File: src/rtl/if_stage_if.sv
// Signal bundle between the fetch stage and its neighbours (hazard unit, ID, instruction memory).
// slave = the fetch stage itself; master = everything driving it.
interface if_stage_if;
   logic [1:0]  stall;
   logic        flush;
   logic [31:0] redirect_pc;
   logic [31:0] imem_addr;
   logic [31:0] imem_rdata;
   logic        upd_valid;
   logic [31:0] upd_pc;
   logic        upd_taken;
   logic [31:0] IFID_pc;
   logic [31:0] IFID_instr;
   logic        IFID_valid;
   logic        IFID_PredictBranchTaken;
   logic        bubble;
   logic [1:0]  dbg_cnt;

   // Handshake: no valid/ready. stall/flush are sampled every rising edge; redirect_pc is
   // meaningful only while flush=1; upd_* are meaningful only while upd_valid=1.
   modport slave (
      input  stall, flush, redirect_pc, imem_rdata, upd_valid, upd_pc, upd_taken,
      output imem_addr, IFID_pc, IFID_instr, IFID_valid, IFID_PredictBranchTaken, bubble, dbg_cnt
   );

   modport master (
      output stall, flush, redirect_pc, imem_rdata, upd_valid, upd_pc, upd_taken,
      input  imem_addr, IFID_pc, IFID_instr, IFID_valid, IFID_PredictBranchTaken, bubble, dbg_cnt
   );
endinterface

File: src/rtl/if_stage.sv
// RV32I instruction-fetch stage: PC register, IF/ID register and stall hold counter.
// Optional BHT branch predictor enabled by defining BHT_PREDICT_EN.
module if_stage #(
   parameter logic [31:0] RESET_PC     = 32'h0000_0000,
   parameter int          BHT_IDX_BITS = 6
) (
   input  logic        clk,
   input  logic        rst,
   if_stage_if.slave   bus
);

   localparam logic [31:0] NOP = 32'h0000_0013;

   logic [31:0] r_pc;
   logic [31:0] r_ifid_pc;
   logic [31:0] r_ifid_instr;
   logic        r_ifid_valid;
   logic        r_ifid_pred;
   logic [1:0]  r_cnt;

   logic [1:0]  w_cnt_next;
   logic [1:0]  w_cnt_dec;
   logic [1:0]  w_stall_m1;
   logic        w_hold;
   logic        w_bubble;
   logic        w_pred;
   logic [31:0] w_bimm;
   logic [31:0] w_next_pc;
   logic [BHT_IDX_BITS-1:0] w_look_idx;

   assign w_look_idx = r_pc[BHT_IDX_BITS+1:2];
   assign w_bimm = {{19{bus.imem_rdata[31]}}, bus.imem_rdata[31], bus.imem_rdata[7],
                    bus.imem_rdata[30:25], bus.imem_rdata[11:8], 1'b0};

`ifdef BHT_PREDICT_EN
   localparam int BHT_N = 1 << BHT_IDX_BITS;

   logic [1:0]              r_bht [BHT_N];
   logic [BHT_IDX_BITS-1:0] w_upd_idx;

   assign w_upd_idx = bus.upd_pc[BHT_IDX_BITS+1:2];
   // Lookup reads the registered table, so a same-cycle update is not visible yet.
   assign w_pred = (bus.imem_rdata[6:0] == 7'b1100011) && r_bht[w_look_idx][1];

   always_ff @(posedge clk) begin
      if (rst) begin
         for (int i = 0; i < BHT_N; i++) r_bht[i] <= 2'b01;
      end else if (bus.upd_valid) begin
         if (bus.upd_taken && (r_bht[w_upd_idx] != 2'b11))
            r_bht[w_upd_idx] <= r_bht[w_upd_idx] + 2'b01;
         else if (!bus.upd_taken && (r_bht[w_upd_idx] != 2'b00))
            r_bht[w_upd_idx] <= r_bht[w_upd_idx] - 2'b01;
      end
   end
`else
   logic w_unused_upd;

   assign w_pred       = 1'b0;
   assign w_unused_upd = ^{bus.upd_valid, bus.upd_pc, bus.upd_taken, w_look_idx};
`endif

   assign w_next_pc = w_pred ? (r_pc + w_bimm) : (r_pc + 32'd4);

   // Hold counter: state register.
   always_ff @(posedge clk) begin
      if (rst) r_cnt <= 2'd0;
      else     r_cnt <= w_cnt_next;
   end

   // Hold counter: next state. A new request may extend a running hold, never shorten it.
   always_comb begin
      w_cnt_dec  = (r_cnt == 2'd0) ? 2'd0 : (r_cnt - 2'd1);
      w_stall_m1 = bus.stall - 2'd1;
      w_cnt_next = w_cnt_dec;
      if (bus.flush)
         w_cnt_next = 2'd0;
      else if (bus.stall != 2'd0)
         w_cnt_next = (w_stall_m1 > w_cnt_dec) ? w_stall_m1 : w_cnt_dec;
   end

   // Hold counter: outputs.
   always_comb begin
      w_hold   = (bus.stall != 2'd0) || (r_cnt != 2'd0);
      w_bubble = w_hold && !bus.flush;
   end

   // PC and IF/ID register; priority rst > flush > hold > advance.
   always_ff @(posedge clk) begin
      if (rst) begin
         r_pc         <= RESET_PC;
         r_ifid_pc    <= 32'd0;
         r_ifid_instr <= NOP;
         r_ifid_valid <= 1'b0;
         r_ifid_pred  <= 1'b0;
      end else if (bus.flush) begin
         r_pc         <= bus.redirect_pc;
         r_ifid_instr <= NOP;
         r_ifid_valid <= 1'b0;
         r_ifid_pred  <= 1'b0;
      end else if (!w_hold) begin
         r_pc         <= w_next_pc;
         r_ifid_pc    <= r_pc;
         r_ifid_instr <= bus.imem_rdata;
         r_ifid_valid <= 1'b1;
         r_ifid_pred  <= w_pred;
      end
   end

   assign bus.imem_addr               = r_pc;
   assign bus.IFID_pc                 = r_ifid_pc;
   assign bus.IFID_instr              = r_ifid_instr;
   assign bus.IFID_valid              = r_ifid_valid;
   assign bus.IFID_PredictBranchTaken = r_ifid_pred;
   assign bus.bubble                  = w_bubble;
   assign bus.dbg_cnt                 = r_cnt;

endmodule

File: src/flat_wrapper.sv
// flat-port wrapper written by rule: the top's interface ports become plain ports
module if_stage_flat 
#(
   parameter logic [31:0] RESET_PC     = 32'h0000_0000,
   parameter int          BHT_IDX_BITS = 6
)
  (clk, rst, bus_stall, bus_flush, bus_redirect_pc, bus_imem_rdata, bus_upd_valid, bus_upd_pc, bus_upd_taken, bus_imem_addr, bus_IFID_pc, bus_IFID_instr, bus_IFID_valid, bus_IFID_PredictBranchTaken, bus_bubble, bus_dbg_cnt);
  if_stage_if bus_i ();
  input  logic clk;
  input  logic rst;
  input wire logic [$bits(bus_i.stall)-1:0] bus_stall;
  input wire logic [$bits(bus_i.flush)-1:0] bus_flush;
  input wire logic [$bits(bus_i.redirect_pc)-1:0] bus_redirect_pc;
  input wire logic [$bits(bus_i.imem_rdata)-1:0] bus_imem_rdata;
  input wire logic [$bits(bus_i.upd_valid)-1:0] bus_upd_valid;
  input wire logic [$bits(bus_i.upd_pc)-1:0] bus_upd_pc;
  input wire logic [$bits(bus_i.upd_taken)-1:0] bus_upd_taken;
  output wire logic [$bits(bus_i.imem_addr)-1:0] bus_imem_addr;
  output wire logic [$bits(bus_i.IFID_pc)-1:0] bus_IFID_pc;
  output wire logic [$bits(bus_i.IFID_instr)-1:0] bus_IFID_instr;
  output wire logic [$bits(bus_i.IFID_valid)-1:0] bus_IFID_valid;
  output wire logic [$bits(bus_i.IFID_PredictBranchTaken)-1:0] bus_IFID_PredictBranchTaken;
  output wire logic [$bits(bus_i.bubble)-1:0] bus_bubble;
  output wire logic [$bits(bus_i.dbg_cnt)-1:0] bus_dbg_cnt;
  assign bus_i.stall = bus_stall;
  assign bus_i.flush = bus_flush;
  assign bus_i.redirect_pc = bus_redirect_pc;
  assign bus_i.imem_rdata = bus_imem_rdata;
  assign bus_i.upd_valid = bus_upd_valid;
  assign bus_i.upd_pc = bus_upd_pc;
  assign bus_i.upd_taken = bus_upd_taken;
  assign bus_imem_addr = bus_i.imem_addr;
  assign bus_IFID_pc = bus_i.IFID_pc;
  assign bus_IFID_instr = bus_i.IFID_instr;
  assign bus_IFID_valid = bus_i.IFID_valid;
  assign bus_IFID_PredictBranchTaken = bus_i.IFID_PredictBranchTaken;
  assign bus_bubble = bus_i.bubble;
  assign bus_dbg_cnt = bus_i.dbg_cnt;
  if_stage #(.RESET_PC(RESET_PC), .BHT_IDX_BITS(BHT_IDX_BITS)) u_core (.clk(clk), .rst(rst), .bus(bus_i));
endmodule
File: config.mk
export PLATFORM = ihp-sg13g2
export DESIGN_NAME = if_stage_flat
export DESIGN_NICKNAME = d
export VERILOG_FILES = /design/src/rtl/if_stage_if.sv /design/src/rtl/if_stage.sv /design/src/flat_wrapper.sv
export SDC_FILE = /design/constraint.sdc
export NUM_CORES = 1
export LEC_CHECK = 0
export BUFFER_PORTS_ARGS = -buffer_cell sg13g2_buf_2
export CAP_MARGIN = 20
export CORE_MARGIN = 25
export CORE_UTILIZATION = 54
export CTS_CLUSTER_DIAMETER = 30
export CTS_CLUSTER_SIZE = 6
export DETAILED_ROUTE_END_ITERATION = 10
export GPL_TIMING_DRIVEN = 1
export HOLD_SLACK_MARGIN = 0.15
export PLACE_DENSITY = 0.9
export RECOVER_POWER = 100
export SETUP_SLACK_MARGIN = 0.15
export SKIP_LAST_GASP = 1
export SLEW_MARGIN = 25
export SYNTH_ARGS = -nofsm -noshare
export SYNTH_HDL_FRONTEND = slang
export SYNTH_SLANG_ARGS = --single-unit
File: constraint.sdc
create_clock -name clk -period 2.2 [get_ports clk]
set_clock_uncertainty 0.2 [all_clocks]
set_input_delay 0.44 -clock clk [delete_from_list [all_inputs] [get_ports clk]]
set_output_delay 0.44 -clock clk [all_outputs]
set_load 0.02 [all_outputs]
# [After elaboration in Yosys (flattened, before gate mapping)]
# Cells that the tools add are included.
[totals] register_bits=99 input_bits=103 out_inout_bits=101
[op_classes] addsub=3 n_lt_le_gt_ge=1 n_eq_ne=1 n_mux=5 bitwise_logic=2 n_reduce_logical=8
[ops] op="32-bit two-way mux" n=2
[ops] op="32-bit by 3-bit adder with 32-bit output, second input constant" n=1
[ops] op="2-bit two-way mux" n=3
[ops] op="2-bit nonzero test" n=2
[ops] op="2-bit by 1-bit subtractor with 2-bit output, second input constant" n=2
[ops] op="2-bit > comparator" n=1
[ops] op="2-bit logical NOT" n=1
[ops] op="2-bit inequality test, second input constant" n=1
[ops] op="1-bit inverter" n=2
[ops] op="2-bit AND reduction" n=1
[ops] op="2-bit OR reduction" n=1
[ops] op="1-bit logical AND" n=1
[ops] op="1-bit logical NOT" n=1
[ops] op="1-bit logical OR" n=1

# [Logic depth before layout (Yosys ltp)]
# Gate-level depths: netlist (run 1).
[logic_depth] depth_word=5 mapped_depth=7 mapped_depth_nobuf=5

# [Least setup slack after synthesis (run 1)]
# OpenSTA, ideal clock, no wires.
[synth_path] path_kind="input to register" start="input bus_stall[1]" end="register u_core.r_pc[28], in the netlist u_core.bus.imem_addr[28]" arrival_time_ns=1.333 t_required_ns=1.880 setup_slack_ns=0.546 stages=7 path_cell_list="or4_1 buf_4 or3_1 buf_2 nor4_2 or3_1 and4_1"
[synth_between] elab_chain_cells=3
[synth_lines] element="start: declaration" line_no="flat_wrapper.sv:11" rtl="input wire logic [$bits(bus_i.stall)-1:0] bus_stall;"
[synth_lines] element="2-bit nonzero test" line_no="if_stage.sv:83" rtl="w_hold = (bus.stall != 2'd0) || (r_cnt != 2'd0);"
[synth_lines] element="1-bit logical OR" line_no="if_stage.sv:83"
[synth_lines] element="2-bit inequality test (no line)"
[synth_lines] element="end signal: assignment" line_no="if_stage.sv:96" rtl="r_pc <= bus.redirect_pc;"
[synth_lines] element="end signal: assignment" line_no="if_stage.sv:101" rtl="r_pc <= w_next_pc;"
[synth_lines] element="end: declaration" line_no="if_stage.sv:14" rtl="logic [31:0] r_pc;"
# Every way passes these cells.
# A chain may end at the register's enable or synchronous reset.

# [Worst setup path in the final report (run 1)]
[layout_path] start="register u_core.r_cnt[1], in the netlist u_core.bus.dbg_cnt[1]" end="register u_core.r_ifid_instr[9], in the netlist u_core.bus.IFID_instr[9]"
[layout_between] elab_chain_cells=2
[layout_lines] element="start: declaration" line_no="if_stage.sv:19" rtl="logic [1:0] r_cnt;"
[layout_lines] element="start signal: assignment" line_no="if_stage.sv:67" rtl="else r_cnt <= w_cnt_next;"
[layout_lines] element="2-bit nonzero test" line_no="if_stage.sv:83"
[layout_lines] element="1-bit logical OR" line_no="if_stage.sv:83"
[layout_lines] element="end signal: assignment" line_no="if_stage.sv:103" rtl="r_ifid_instr <= bus.imem_rdata;"
[layout_lines] element="end: declaration" line_no="if_stage.sv:16" rtl="logic [31:0] r_ifid_instr;"
# Every way passes these cells.

==> flow_metrics.tcl, run 1 <==
set metrics [dict create \
    cts.sinks 99 \
    die-area_um2 31100 \
    num_rows 33 \
    cts_tree "done" \
    worstSetupStartpointType "flip-flop" \
    cts_made_buffers 17 \
    wl_metal2_um 15400 \
    yosys_warnings 1 \
    layout_commonest_cell "nand2_1" \
    wl_per_cell_um 30.9 \
    p_leak_nw 258 \
    coreArea_um2 15700 \
    ctsHtreeMaxLevel 4 \
    outcome "finished with violations" \
    grt_pass1_vias 5520 \
    yosys.area.top_type_share 0.561 \
    critPathArrivalTime_ps 1990 \
    clkTransAtPathRegs_ps 40 \
    path_cells "or4_1, buf_1, buf_2, buf_1, buf_1, nand2_1, a21oi_1, dlygate4sd3_1" \
    period_needed_ps 1990 \
    syn_to_final_growth_pct 54.1 \
    yosysTopAreaCell "dfrbpq_1" \
    tightestPinTransition_ps 508 \
    clock_path_buffers 2 \
    synth_seq_cells 99 \
    metal4WireLength_um 2630 \
    syn_inst 525 \
    timing.fmax_mhz 503 \
    crit_path_end_kind "flip-flop" \
    vias 5687 \
    nWellTaps 0 \
    path_max_fanout 8 \
    wl_um 29700 \
    postSynthAreaPerCell_um2 16.5 \
    ys_seq_area_frac 0.561 \
    rsz0062_at_grt "false" \
    routed.top_layer "Metal5" \
    wl_metal3_um 11600 \
    grt.total_usage 0.126 \
    drv_fanout 1 \
    maxCapViolations 0 \
    critPathKind "flip-flop to flip-flop" \
    dr.first_iter.drc_count 463 \
    reg2reg_slack_ps 210 \
    fin_nets 1053 \
    crit_top_cell "buf_1" \
    slowest_delay_ps 420 \
    final_cell_mix "nand2_1 (158), buf_1 (147), dlygate4sd3_1 (135), dfrbpq_1 (99), tiehi (99)" \
    power.total_mw 4.00 \
    cts-root-buf "buf_4" \
    drcViolationCount 0 \
    grt_max_degree 17 \
    powerDensity_nw_per_um2 301 \
    violations "fanout limit" \
    slew_headroom 0.797 \
    setup_tns_ps 0 \
    slew_viol_final 0 \
    port_buffers 168 \
    antennaDiodeCount 0 \
    layout-drive-gt1-share 0.0916 \
    synthDistinctLibCells 29 \
    final-hold-violation-count 0 \
    grt_first_pass_wirelength_um 43100 \
    timing.final.crit_share 0.904 \
    ant_nets 0 \
    gp_congestion 0.572 \
    clock_latency_ps 340 \
    synth.area.top_cells "dfrbpq_1 (56%), nand2_1 (13%), a21oi_1 (9.4%)" \
    antenna_found_initial 0 \
    slowest_stage "dlygate4sd3_1" \
    start_util 0.551 \
    vias_per_cell 5.92 \
    min_path_type "flip-flop to flip-flop" \
    die_h_um 176 \
    pin_count 204 \
    final-setup-viol-count 0 \
    crit_required_ps 2210 \
    chipWidth_um 176 \
    grt.overflow.total 0 \
    hpwl_um 17600 \
    syn_area_um2 8640 \
    ir_worst_vdd_mv 8.80 \
    drtPass1Iterations 4 \
]
==> final cells by class <==
cell class	instances	area, µm²
fillers	571	2380
clock buffers	17	392
clock inverters	13	70.8
tie cells	100	726
repair buffers	351	3910
flip-flops and latches	99	4850
multi-input cells	371	3310
inverters	10	54.4
==> metrics by stage <==
stage | std cells | cell area [µm²] | worst slack (ps) | hold slack, ps | utilization
floorplan | 623 | 9350 | 546 | 130 | -
global placement | 795 | 10900 | 239 | 81.0 | 0.693
detailed placement | 795 | 10900 | 100 | 90.8 | 0.693
CTS | 959 | 13500 | 214 | 152 | 0.862
global route | 961 | 13300 | 93.0 | 178 | 0.848
finish | 961 | 13300 | 211 | 158 | 0.848
==> registers in the layout, indices dropped and copies added, names as in the netlist <==
| name | count |
|---|---|
| u_core.bus.dbg_cnt | 2 |
| u_core.bus.imem_addr | 32 |
| u_core.bus.IFID_valid | 1 |
| u_core.bus.IFID_instr | 32 |
| u_core.bus.IFID_pc | 32 |
==> worst paths after layout <==
check,endpoint,depth (start not counted),from
worst max-delay path,u_core.bus.IFID_instr[9],8,u_core.bus.dbg_cnt[1]
worst min-delay path,u_core.bus.IFID_pc[19],2,u_core.bus.imem_addr[19]
worst max register to register,u_core.bus.IFID_instr[9],8,u_core.bus.dbg_cnt[1]
worst min register to register,u_core.bus.IFID_pc[19],2,u_core.bus.imem_addr[19]
==> what timing repair did <==
action,CTS,global route
resized for setup,0,3
setup buffers,0,1
endpoints found under the setup margin,0,29
hold buffers,134,1
hold endpoints to repair,95,1
==> report_power, final <==
part,internal [mW],total (mW),switching (mW)
clock network,0.567,1.06,0.490
logic,0.189,0.406,0.217
registers,2.49,2.54,0.0467
total,3.25,4.00,0.753
==> cell usage after synthesis <==
library cell,n
and2_1,3
a21oi_1,90
buf_8,1
tiehi,1
dfrbpq_1,99
nand4_1,9
nor4_1,8
o21ai_1,19
inv_1,10
nor2_1,11
a22oi_1,1
nand2b_1,4
buf_4,3
nor4_2,5
nand2_1,158
buf_1,33
and4_1,4
xnor2_1,14
nand3_1,14
tielo,1
and3_1,1
nand2_2,1
xor2_1,10
or3_1,8
buf_2,6
or4_1,2
nor3_1,5
nor3_2,1
or2_1,3
==> worst max-delay path: cells and delay by family (launching register included) <==
kind,cells,cell delay (ps)
simple gates,2,240
compound gates,1,120
buf+inv,5,1060
flops,1,240
==> logic make-up after synthesis <==
logic type	Yosys count	synth area share
other	2	0.00168
xor gates and xnor gates	24	0.0403
DFF	99	0.561
buffers and inverters	53	0.0481
and+or+nand+nor	237	0.233
AOI/OAI and AO/OA	110	0.116
==> routing by layer <==
metal | up-vias | track usage
Metal1 | 2591 | -
Metal2 | 2717 | 0.344
Metal3 | 375 | 0.169
Metal4 | 4 | 0.0121
Metal5 | - | 0
Note: power is estimated with default switching activity, not from simulation.
==> run 2: changes to the inputs <==
--- a/config.mk
+++ b/config.mk
@@ -7,6 +7,7 @@
 export LEC_CHECK = 0
 export BUFFER_PORTS_ARGS = -buffer_cell sg13g2_buf_2
 export CAP_MARGIN = 20
+export CORE_ASPECT_RATIO = 1.1
 export CORE_MARGIN = 25
 export CORE_UTILIZATION = 54
 export CTS_CLUSTER_DIAMETER = 30
==> flow_metrics.tcl, run 2 (synthesis results as in run 1) <==
set metrics [dict create \
    pin_count 204 \
    instances_no_fill 957 \
    final-setup-viol-count 0 \
    post-place-cells 793 \
    syn_to_final_growth_pct 55.0 \
    drv_fanout 1 \
    cts_tree "done" \
    combPwrFrac 0.101 \
    maxCapViolations 0 \
    power.total_mw 4.00 \
    power.internal_mw 3.25 \
    fin_nets 1049 \
    rsz0062_at_grt "true" \
    ctsHtreeMaxLevel 4 \
    slew_headroom 0.826 \
    final_cell_mix "nand2_1 (157), dlygate4sd3_1 (133), buf_1 (109), buf_2 (104)" \
    period_needed_ps 2030 \
    port_buffers 168 \
    critPathArrivalTime_ps 2050 \
    gp_congestion 0.589 \
    nWellTaps 0 \
    drtPass1Iterations 5 \
    layout_commonest_cell "nand2_1" \
    final-hold-violation-count 0 \
    slew_viol_final 0 \
    cts_made_buffers 17 \
    antennaDiodeCount 0 \
    cts.sinks 99 \
    chipWidth_um 171 \
    coreArea_um2 15400 \
    p_leak_nw 249 \
    num_rows 34 \
    wl_um 29500 \
    clkPwrFrac 0.264 \
    powerDensity_nw_per_um2 299 \
    min_path_type "flip-flop to flip-flop" \
    rr_startpoint "u_core.bus.dbg_cnt[1]" \
    nFillCells 499 \
    wl_per_cell_um 30.8 \
    crit_required_ps 2220 \
    grt_pass1_vias 5354 \
    seq_power_share 0.634 \
    crit_path_end_kind "flip-flop" \
    swShare 0.187 \
    p_sw_mw 0.751 \
    startpoint "rst" \
    worstSetupStartpointType "input pin" \
    cts-root-buf "buf_4" \
    holdWs_ps 123 \
    layout-drive-gt1-share 0.137 \
    min-delay-start "u_core.bus.IFID_instr[15]" \
    clock_latency_ps 340 \
    ant_nets 0 \
    die-area_um2 31200 \
    vias 5685 \
    path_max_fanout 8 \
    critPathKind "input pin to flip-flop" \
    dr.first_iter.drc_count 500 \
    grt_first_pass_wirelength_um 42500 \
    grt.overflow.total 0 \
    tightestPinTransition_ps 437 \
    die_h_um 183 \
    grt.total_usage 0.124 \
    clkTransAtPathRegs_ps 40 \
    antenna_found_initial 0 \
    ir_worst_vdd_mv 6.06 \
    outcome "finished with violations" \
    setup_ws_ps 167 \
    drcViolationCount 0 \
    grt_max_degree 17 \
    hpwl_um 17600 \
    vias_per_cell 5.94 \
    clock_path_buffers 2 \
    timing.final.crit_share 0.924 \
    start_util 0.560 \
    timing.fmax_mhz 492 \
    setup_tns_ps 0 \
    dpl_worst_slack_ps 222 \
    violations "fanout limit" \
]
-- run 2: power by group through the flow --
| stage | sequential, mW | clock, mW | combinational (mW) |
|---|---|---|---|
| after floorplan | 2.58 | 0 | 0.126 |
| after global placement | 2.56 | 0 | 0.269 |
| after detailed placement | 2.56 | 0 | 0.278 |
| after CTS | 2.54 | 1.05 | 0.379 |
| after global routing | 2.54 | 1.14 | 0.437 |
| final | 2.54 | 1.06 | 0.406 |
-- run 2: timing repair --
action	4_1_cts	5_1_grt
setup buffers	0	1
hold buffers	133	0
hold endpoints to repair	97	0
setup endpoints to repair	0	21
resized for setup	0	6
-- run 2: layer usage --
metal	GRT usage	share of wire	routed length, µm	vias to the layer above
Metal1	-	-	-	2588
Metal2	0.341	0.52	15300	2660
Metal3	0.161	0.37	11100	427
Metal4	0.0154	0.11	3170	10
Metal5	0	0.00081	24	-
-- run 2: metrics by stage --
stage	instance area (µm²)	util
6_report	13400	0.868
5_1_grt	13400	0.868
4_1_cts	13500	0.874
3_5_place_dp	10800	0.703
3_3_place_gp	10800	0.703
2_1_floorplan	9350	-
-- run 2: layout make-up --
class	count	area [µm²]	share of cell area
repair buffers	347	3920	0.293
clock inverters	13	70.8	0.00529
inverters	10	54.4	0.00407
clock buffers	17	392	0.0293
tie cells	100	726	0.0542
multi-input cells	371	3370	0.252
flip-flops and latches	99	4850	0.362
-- run 2: path summary, 6_finish.rpt --
path                               end  slack [ps]  cells past startpoint
min reg2reg  u_core.bus.IFID_instr[15]         120                      2
max          u_core.bus.IFID_instr[18]         170                      8
max reg2reg     u_core.bus.IFID_pc[28]         170                      7
min          u_core.bus.IFID_instr[15]         120                      2
-- run 2: worst max-delay path, cell delays in order --
cell,delay [ps]
dlygate4sd3_1,360
buf_2,120
inv_1,70
nand2_1,200
buf_1,180
buf_1,170
a21oi_1,110
dlygate4sd3_1,390
==> run 3: changes to the inputs <==
--- a/config.mk
+++ b/config.mk
@@ -6,7 +6,6 @@
 export NUM_CORES = 1
 export LEC_CHECK = 0
 export BUFFER_PORTS_ARGS = -buffer_cell sg13g2_buf_2
-export CAP_MARGIN = 20
 export CORE_ASPECT_RATIO = 1.1
 export CORE_MARGIN = 25
 export CORE_UTILIZATION = 54
==> constraint.sdc (replaced) <==
create_clock -name clk -period 2.6 [get_ports clk]
set_clock_uncertainty 0.2 [all_clocks]
set_input_delay 0 -clock clk [delete_from_list [all_inputs] [get_ports clk]]
set_output_delay 0 -clock clk [all_outputs]
set_load 0.02 [all_outputs]
==> flow_metrics.tcl, run 3 <==
set metrics [dict create \
    start_util 0.560 \
    synth_comb_area_leader "simple AND/OR/NAND/NOR gates" \
    hpwl_um 17600 \
    postSynthAreaPerCell_um2 16.5 \
    synth_commonest_cells "nand2_1 (158), dfrbpq_1 (99), a21oi_1 (90), buf_1 (33), o21ai_1 (19)" \
    stop_stage "global routing (5_1_grt)" \
    synth.area.top_cells "dfrbpq_1 (56%), nand2_1 (13%), a21oi_1 (9.4%)" \
    clock_path_buffers 2 \
    chipWidth_um 171 \
    grt_max_degree 17 \
    post-cts-setup-buffer-count 0 \
    syn_area_um2 8640 \
    gp_congestion 0.590 \
    ctsHtreeMaxLevel 4 \
    synthDistinctLibCells 29 \
    synth_flop_cell "dfrbpq_1" \
    ctsResizeCount 0 \
    synthMuxAreaShare 0 \
    synth_compound_area_frac 0.116 \
    yosys_warnings 1 \
    cts_made_buffers 17 \
    cts.sinks 99 \
    synth_seq_cells 99 \
    outcome "aborted with a tool error" \
    cts_hold_buf 165 \
    num_rows 34 \
    port_buffers 168 \
    antenna_found_initial 0 \
    synth-simple-area-share 0.233 \
    synth.most_common_cell "nand2_1" \
    yosys.area.top_type_share 0.561 \
    placed_cell_area_um2 10800 \
    ys_seq_area_frac 0.561 \
    die_h_um 183 \
    firstError "[ERROR DPL-0033] detailed placement checks failed during check placement." \
    syn_inst 525 \
    cts-root-buf "buf_4" \
    synth-xor-area-share 0.0403 \
    worst_endpoint "u_core.bus.IFID_instr[21]$_SDFFE_PP0N_/D" \
    endpoint_type "register data pin" \
    yosysTopAreaCell "dfrbpq_1" \
    pin_count 204 \
]
## run 3: cells by family after synthesis
| group | after synthesis |
|---|---|
| flops | 99 |
| simple gates | 237 |
| compound gates | 110 |
| xor+xnor | 24 |
| other cells | 2 |
| buf+inv | 53 |
## run 3: stage by stage
step	std cells	worst slack (ps)	utilization	hold slack, ps
after CTS	986	352	0.907	-342
after global placement	791	759	0.702	-28.6
after floorplan	623	1130	-	-97.2
after detailed placement	791	674	0.702	-24.5
==> run 4: changes to the inputs <==
--- a/config.mk
+++ b/config.mk
@@ -6,17 +6,12 @@
 export NUM_CORES = 1
 export LEC_CHECK = 0
 export BUFFER_PORTS_ARGS = -buffer_cell sg13g2_buf_2
-export CORE_ASPECT_RATIO = 1.1
 export CORE_MARGIN = 25
-export CORE_UTILIZATION = 54
-export CTS_CLUSTER_DIAMETER = 30
-export CTS_CLUSTER_SIZE = 6
+export CORE_UTILIZATION = 40
 export DETAILED_ROUTE_END_ITERATION = 10
 export GPL_TIMING_DRIVEN = 1
-export HOLD_SLACK_MARGIN = 0.15
-export PLACE_DENSITY = 0.9
+export PLACE_DENSITY_LB_ADDON = 0.15
 export RECOVER_POWER = 100
-export SETUP_SLACK_MARGIN = 0.15
 export SKIP_LAST_GASP = 1
 export SLEW_MARGIN = 25
 export SYNTH_ARGS = -nofsm -noshare
==> flow_metrics.tcl, run 4 (synthesis results as in run 1) <==
set metrics [dict create \
    cts_tree "done" \
    die_h_um 197 \
    outcome "finished with violations" \
    cts-root-buf "buf_8" \
    gp_congestion 0.554 \
    cts_made_buffers 17 \
    post-cts-setup-buffer-count 0 \
    rsz0062_at_grt "false" \
    wl_um 22900 \
    layout-drive-gt1-share 0.0908 \
    cts.sinks 99 \
    grt_use_metal3 0.120 \
    grt.overflow.total 0 \
    busiest_layer "Metal2" \
    timing.final.crit_share 0.852 \
    holdWs_ps 46.4 \
    fin_nets 1028 \
    clkPwrFrac 0.361 \
    powerDensity_nw_per_um2 293 \
    tightestPinTransition_ps 529 \
    p_leak_nw 570 \
    final-hold-violation-count 0 \
    coreArea_um2 21000 \
    slowest_stage "nor3_1" \
    fin_util 0.631 \
    slowest_delay_ps 450 \
    ir_worst_vdd_mv 5.65 \
    pin_count 204 \
    setup_tns_ps 0 \
    wl_per_cell_um 24.5 \
    hold_depth 4 \
    path_max_fanout 7 \
    cp_num_buf_inv 2 \
    r2r_end "u_core.bus.imem_addr[9]" \
    drcViolationCount 0 \
    worstSetupStartpointType "flip-flop" \
    chipWidth_um 197 \
    violations "fanout limit" \
    period_needed_ps 2210 \
    crit_top_cell "a21oi_1" \
    min_to "u_core.bus.IFID_instr[22]" \
    power.total_mw 3.89 \
    vias 4673 \
    grt_max_degree 17 \
    grt_pass1_vias 4875 \
    drv_fanout 1 \
    final-setup-viol-count 0 \
    antennaDiodeCount 0 \
    port_buffers 168 \
    clkTransAtPathRegs_ps 30 \
    ctsHtreeMaxLevel 4 \
    rr_worst_depth 7 \
    drtPass1Iterations 4 \
    clock_latency_ps 300 \
    p_sw_mw 0.663 \
    clock_path_buffers 2 \
    min-delay-start "bus_imem_rdata[22]" \
    dr.first_iter.drc_count 287 \
    grt_use_metal2 0.205 \
    crit_path_end_kind "flip-flop" \
    critPathKind "flip-flop to flip-flop" \
    timing.fmax_mhz 452 \
    rr_startpoint "u_core.bus.dbg_cnt[1]" \
    maxCapViolations 0 \
    start_util 0.411 \
    num_rows 38 \
    die-area_um2 38800 \
    grt.total_usage 0.0801 \
    crit_family "simple AND/OR/NAND/NOR gates" \
    crit_required_ps 2570 \
    antenna_found_initial 0 \
    syn_to_final_growth_pct 53.6 \
    grt_first_pass_wirelength_um 35000 \
    power.internal_mw 3.22 \
    min_path_type "input pin to flip-flop" \
    final_cell_mix "nand2_1 (158), buf_1 (145), dlygate4sd3_1 (114), dfrbpq_1 (99), tiehi (99)" \
    vias_per_cell 4.99 \
    reg2reg_slack_ps 390 \
    hpwl_um 17400 \
    critPathArrivalTime_ps 2190 \
    slew_viol_final 0 \
    seq_power_share 0.553 \
    combPwrFrac 0.086 \
    path_cells "or4_1, buf_1, nor3_1, a21oi_1, o21ai_1, a21oi_1, dlygate4sd3_1" \
    nWellTaps 0 \
    slew_headroom 0.789 \
    grt_use_metal4 0.00477 \
    ant_nets 0 \
    layout_commonest_cell "nand2_1" \
    swShare 0.171 \
    nFillCells 1124 \
]
run 4: routing by layer:
layer | share of wire | wire, µm
Metal5 | 0 | 0
Metal3 | 0.42 | 9620
Metal2 | 0.56 | 12800
Metal4 | 0.021 | 483
run 4: repair_timing:
action,CTS,global route
hold endpoints to repair,84,0
endpoints found under the setup margin,0,0
hold buffers,114,0
resized for setup,0,0
run 4: worst max-delay path by stage:
stage	to	cells after the start	startpoint
after floorplan	u_core.bus.imem_addr[28]	7	u_core.bus.dbg_cnt[1]
after global placement	u_core.bus.IFID_pc[24]	7	u_core.bus.dbg_cnt[1]
after detailed placement	u_core.bus.IFID_pc[25]	7	u_core.bus.dbg_cnt[1]
after CTS	u_core.bus.IFID_instr[12]	7	u_core.bus.dbg_cnt[1]
after global routing	u_core.bus.imem_addr[9]	7	u_core.bus.dbg_cnt[1]
final	u_core.bus.imem_addr[9]	7	u_core.bus.dbg_cnt[1]
run 4: final cells by class:
| type | count | area, µm² | share of cell area |
|---|---|---|---|
| clock inverter | 13 | 70.8 | 0.00533 |
| inverter | 10 | 54.4 | 0.00410 |
| multi-input combinational | 371 | 3300 | 0.249 |
| clock buffer | 17 | 749 | 0.0565 |
| tie | 100 | 726 | 0.0547 |
| sequential | 99 | 4850 | 0.365 |
| timing repair buffer | 326 | 3520 | 0.265 |
run 4: stage by stage:
step,worst slack (ps),instances,area [µm²]
after CTS,515,936,13500
after detailed placement,655,792,10800
final,386,936,13300
after global placement,710,792,10800
after floorplan,1130,623,9350
after global routing,282,936,13300
run 4: worst min-delay path, cell delays in order:
cell,delay (ps)
dlygate4sd3_1,360
buf_2,70
nand2_1,30
a21oi_1,50
run 4: power by group through the flow:
stage	sequential, mW	clock (mW)	combinational [mW]
4_1_cts	2.15	1.43	0.339
5_1_grt	2.16	1.49	0.364
2_1_floorplan	2.19	0	0.107
3_3_place_gp	2.17	0	0.232
3_5_place_dp	2.17	0	0.235
6_report	2.15	1.40	0.332
